File: src/rtl/rr_pkg.sv
// Shared constants and sizing helper for the round-robin arbiter mux.
// No logic, so no latency; backpressure lives in the modules that import this.
// Mode encodings are used as the RR parameter value.
package rr_pkg;

    localparam int MODE_FIXED = 0;
    localparam int MODE_RR    = 1;

    // Index width for n channels, never narrower than one bit.
    function automatic int clog2_min1(input int n);
        int r;
        r = 0;
        while ((1 << r) < n) r++;
        return (r < 1) ? 1 : r;
    endfunction

endpackage

File: src/rtl/rr_grant.sv
// Combinational one-hot grant among N requests, round-robin from ptr or fixed priority.
// Latency: zero cycles, purely combinational.
// Backpressure: none; the caller qualifies the grant with its own load enable.
module rr_grant
    import rr_pkg::*;
#(
    parameter  int N     = 4,
    parameter  int RR    = MODE_RR,
    localparam int SEL_W = clog2_min1(N)
) (
    input  logic [N-1:0]     req,
    input  logic [SEL_W-1:0] ptr,
    output logic [N-1:0]     grant,
    output logic [SEL_W-1:0] gnt_idx
);

    logic [2*N-1:0] dbl_req;

    always_comb begin
        dbl_req = {req, req};
        // Clearing the low copy below ptr leaves ptr..N-1 first, then the wrapped 0..N-1.
        if (RR == MODE_RR) begin
            for (int j = 0; j < N; j++) begin
                if (j < int'(ptr)) dbl_req[j] = 1'b0;
            end
        end

        gnt_idx = '0;
        for (int j = 2*N-1; j >= 0; j--) begin
            if (dbl_req[j]) gnt_idx = SEL_W'(j % N);
        end

        grant = '0;
        if (|req) grant[gnt_idx] = 1'b1;
    end

endmodule

File: src/rtl/rr_arb_mux.sv
// N-way registered channel select with round-robin or fixed-priority arbitration.
// Latency: 1 cycle from input accept to out_valid; 1 word/cycle throughput.
// Backpressure: out_ready combinationally gates in_ready so drain and refill share a cycle.
module rr_arb_mux
    import rr_pkg::*;
#(
    parameter  int WIDTH = 32,
    parameter  int N     = 4,
    parameter  int RR    = MODE_RR,
    localparam int SEL_W = clog2_min1(N)
) (
    input  logic               clk,
    input  logic               rst,
    input  logic [N-1:0]       in_valid,
    input  logic [N*WIDTH-1:0] in_data,
    output logic [N-1:0]       in_ready,
    output logic               out_valid,
    output logic [WIDTH-1:0]   out_data,
    output logic [SEL_W-1:0]   out_sel,
    input  logic               out_ready
);

    logic               out_valid_q, out_valid_d;
    logic [WIDTH-1:0]   out_data_q,  out_data_d;
    logic [SEL_W-1:0]   out_sel_q,   out_sel_d;
    logic [SEL_W-1:0]   ptr_q,       ptr_d;

    logic [N-1:0]       grant;
    logic [SEL_W-1:0]   gnt_idx;
    logic               load_en;
    logic               xfer;
    logic [WIDTH-1:0]   sel_dat;

    rr_grant #(
        .N  (N),
        .RR (RR)
    ) u_grant (
        .req     (in_valid),
        .ptr     (ptr_q),
        .grant   (grant),
        .gnt_idx (gnt_idx)
    );

    always_comb begin
        load_en  = !out_valid_q || out_ready;
        in_ready = (load_en && !rst) ? grant : '0;
        xfer     = |in_ready;
        sel_dat  = in_data[int'(gnt_idx)*WIDTH +: WIDTH];
    end

    always_comb begin
        out_valid_d = out_valid_q;
        out_data_d  = out_data_q;
        out_sel_d   = out_sel_q;
        ptr_d       = ptr_q;
        if (xfer) begin
            out_valid_d = 1'b1;
            out_data_d  = sel_dat;
            out_sel_d   = gnt_idx;
            if (RR == MODE_RR) begin
                ptr_d = (int'(gnt_idx) == N-1) ? '0 : gnt_idx + 1'b1;
            end
        end else if (out_ready) begin
            // Drain only: data and index keep their last values.
            out_valid_d = 1'b0;
        end
    end

    always_ff @(posedge clk or posedge rst) begin
        if (rst) begin
            out_valid_q <= 1'b0;
            out_data_q  <= '0;
            out_sel_q   <= '0;
            ptr_q       <= '0;
        end else begin
            out_valid_q <= out_valid_d;
            out_data_q  <= out_data_d;
            out_sel_q   <= out_sel_d;
            ptr_q       <= ptr_d;
        end
    end

    assign out_valid = out_valid_q;
    assign out_data  = out_data_q;
    assign out_sel   = out_sel_q;

endmodule

File: config.mk
export PLATFORM = asap7
export DESIGN_NAME = rr_arb_mux
export DESIGN_NICKNAME = d
export VERILOG_FILES = /design/src/rtl/rr_pkg.sv /design/src/rtl/rr_grant.sv /design/src/rtl/rr_arb_mux.sv
export SDC_FILE = /design/constraint.sdc
export NUM_CORES = 1
export LEC_CHECK = 0
export BUFFER_PORTS_ARGS = -buffer_cell BUFx2_ASAP7_75t_R
export CAP_MARGIN = 20
export CORE_ASPECT_RATIO = 0.9
export CORE_MARGIN = 0.5
export CORE_UTILIZATION = 52
export CORNER = BC
export CTS_BUF_LIST = BUFx2_ASAP7_75t_R
export DETAILED_ROUTE_END_ITERATION = 10
export HOLD_SLACK_MARGIN = 12.0
export PLACE_DENSITY_LB_ADDON = 0.15
export SLEW_MARGIN = 20
export SYNTH_ARGS = -nofsm -noshare
export SYNTH_HDL_FRONTEND = slang
export SYNTH_SLANG_ARGS = --single-unit
File: constraint.sdc
# times in ps, capacitances in fF
create_clock -name clk -period 590 [get_ports clk]
set_input_delay 29.5 -clock clk [delete_from_list [all_inputs] [get_ports clk]]
set_output_delay 29.5 -clock clk [all_outputs]
set_load 2 [all_outputs]
==> results.py <==
metrics = {
    "die": {
        "fp.dieArea_um2": 100.1,
        "core_um2": 79.10,
        "start_util_pct": 53.29,
        "die_x_um": 10.49,
        "ios": 174,
        "die_h_um": 9.541,
        "fp-row-count": 31,
    },
    "cts": {
        "cts_buffer_depth": 2,
        "clk_pin_slew_ps": 27,
        "cts_buffers": 5,
        "root_buffer": "BUFx2",
        "ctsHtreeMaxLevel": 2,
        "cts_tree": "built",
        "clkSinkCount": 37,
        "ctsResizeCount": 0,
        "clock_latency_ps": 38,
    },
    "status": {
        "status": "complete, no violations",
    },
    "min_path": {
        "min_path_type": "in2reg",
        "min_path_cells": 4,
        "min-delay-start": "in_data[43]",
        "min_to": "out_data[11]",
    },
    "drt": {
        "detail_route.first_pass.iterations": 4,
        "num_vias": 4037,
        "drt_iter0_markers": 103,
        "wl_per_cell_um": 1.558,
        "wl_m3_um": 486,
        "wl_m2_um": 305,
        "viasPerCell": 6.398,
        "drcViolationCount": 0,
        "routed-wl-m4_um": 133,
        "drt_wl_total_um": 983,
        "postRouteAntennaNets": 0,
    },
    "timing": {
        "finalMaxSlewViolations": 0,
        "timing.fmax_mhz": 3295,
        "fin_crit_ps": 303.5,
        "slew-limit-headroom_pct": 30.94,
        "skew_ps": 2.404,
        "setup_viol": 0,
        "hold_viol_final": 0,
        "period_share_pct": 51.45,
        "holdWs_ps": 13.38,
        "tns_ps": 0,
        "rsz0062_at_grt": "no",
        "worstMarginPinSlew_ps": 221.0,
    },
    "synthesis": {
        "synth-compound-area-share_pct": 40.57,
        "synth_fa_ha_area_share_pct": 0,
        "synth_xor_area_share_pct": 0,
        "synthCells": 338,
        "netlist_top_cells_area": "DFFASRHQNx1 (33%), INVx1 (14%), OA222x2 (13%), AOI22x1 (11%), AOI21x1 (9.4%)",
        "synth_top_flop_cell": "DFFASRHQNx1",
        "synthTopCellsByCount": "INVx1 (136), DFFASRHQNx1 (37), AOI21x1 (34), AOI22x1 (33), OA222x2 (32)",
        "async_flop_share_pct": 100.0,
        "synth-simple-area-share_pct": 3.286,
        "yosysMostFrequentCell": "INVx1",
        "postSynthAreaPerCell_um2": 0.1247,
        "yosysUniqueCellTypes": 29,
        "synth_largest_area_cell": "DFFASRHQNx1",
        "ys_seq_elements": 37,
        "seq_area_frac_synth_pct": 33.28,
        "synth_comb_area_leader": "compound AO/OA/AOI/OAI gates",
        "netlist_area_um2": 42.15,
        "ys_warn_count": 1,
        "yosysTopAreaCellShare_pct": 33.28,
    },
    "power_and_ir_drop": {
        "power.total_uw": 388.5,
        "power_density_nw_per_um2": 6662,
        "max-vdd-ir-drop_mv": 1.725,
        "p_leak_uw": 0.02534,
    },
    "run": {
        "maxCapViolCount": 0,
    },
    "layout": {
        "fin_util_pct": 73.73,
        "drive_above_1_share_pct": 47.80,
        "diodes": 0,
        "final_area_um2": 58.32,
        "fill_cells": 465,
        "syn_to_final_growth_pct": 38.36,
        "nets": 704,
    },
    "place": {
        "place_area_um2": 55.13,
        "io_buffer_count": 173,
        "hpwl_um": 747,
        "gp_congestion": 0.5389,
    },
    "setup_path": {
        "rrSetupSlack_ps": 304,
        "r2r_cells": 5,
        "worstPathArrival_ps": 274,
        "r2r-start": "out_valid",
        "critical_path_required_ps": 561,
        "critPathCaptureType": "primary output",
        "start_kind": "flip-flop",
        "cp_max_fo": 34,
        "critical_path_class": "reg2out",
        "worst_r2r_endpoint": "out_data[20]",
    },
    "grt": {
        "track_usage_pct": 12.31,
        "grt-ovfl-total": 0,
        "grt_pass1_wl_mm": 1.596,
        "grt_pass1_vias": 3831,
        "grt_max_degree": 48,
    },
}
per-stage QoR:
stage | setup WS, ps | std cells
2_1_floorplan | 351.0 | 374
3_3_place_gp | 299.0 | 585
3_5_place_dp | 290.7 | 587
4_1_cts | 286.2 | 628
5_1_grt | 277.0 | 631
6_report | 286.5 | 631
power by group:
group	switching, uW	internal [uW]	leakage [uW]
combinational	99.4	101	0.0206
sequential	23.4	120	0.00448
clock	31.5	13.0	0.000299
worst max path at each step:
stage                     depth (start not counted)           end  slack [ps]         from
after global routing                              5   in_ready[2]         277     ptr_q[0]
after global placement                            7  out_data[18]         299  in_valid[2]
after detailed placement                          7  out_data[18]         291  in_valid[2]
final                                             5   in_ready[2]         286     ptr_q[0]
after CTS                                         5   in_ready[2]         286     ptr_q[0]
after floorplan                                   4   in_ready[1]         351          rst
routing by layer:
metal  vias up  GRT usage (%)  part of all wire (%)
M7           -              0                     0
M6           0              0                     0
M5           0          4.107                   5.8
M4         105          5.304                    14
M3         332          25.49                    49
M2        2059          25.21                    31
M1        1541              -                     -
layout make-up:
type                    instances  area, um2  area share, %
inverters                     138      6.094          10.45
flip-flops and latches         37      14.03          24.05
repair buffers                213      15.78          27.05
tie cells                      37      1.618          2.775
clock inverters                 2     0.1312         0.2250
clock buffers                   5     0.3645         0.6250
well taps                      62      1.808          3.100
multi-input cells             137      18.50          31.72
sequential cells by signal (all words and copies together), names as in the netlist:
signal and count:
ptr_q 2, out_data 32, out_valid 1, out_sel 2
cell families (layout without fill, tap and decap cells):
family / Yosys count / count (layout)
DFF: 37 / 37
and+or+nand+nor: 15 / 15
AOI/OAI and AO/OA: 122 / 122
buffers and inverters: 163 / 358
other: 1 / 37
critical path, stage by stage, from the launching register on:
cell and delay (ps):
DFFASRHQNx1 75, NAND2x1 21, AND2x2 17, OA211x2 71, AND2x2 29, BUFx2 16
cells in the final DEF (no fill, tap or decap), drive strengths merged:
master     Yosys  routed
DFFASRHQN     37      37
AND3           1       1
NOR2           2       2
AO22           1       1
INV          138     140
OA222         32      32
OA211          2       2
AOI22         33      33
OA21           4       4
OR3            2       2
BUF           25     218
OAI21          2       2
AO21           8       8
TIEHI          1      37
OR4            1       1
AND2           5       5
OR2            2       2
AO32           1       1
AOI211         2       2
NAND2          2       2
AOI21         34      34
AO221          2       2
AO211          1       1
what timing repair did:
action	CTS	global route
hold endpoints to repair	41	3
hold buffers	34	3
setup buffers	0	0
No activity file was read; power rests on OpenSTA's default activity.
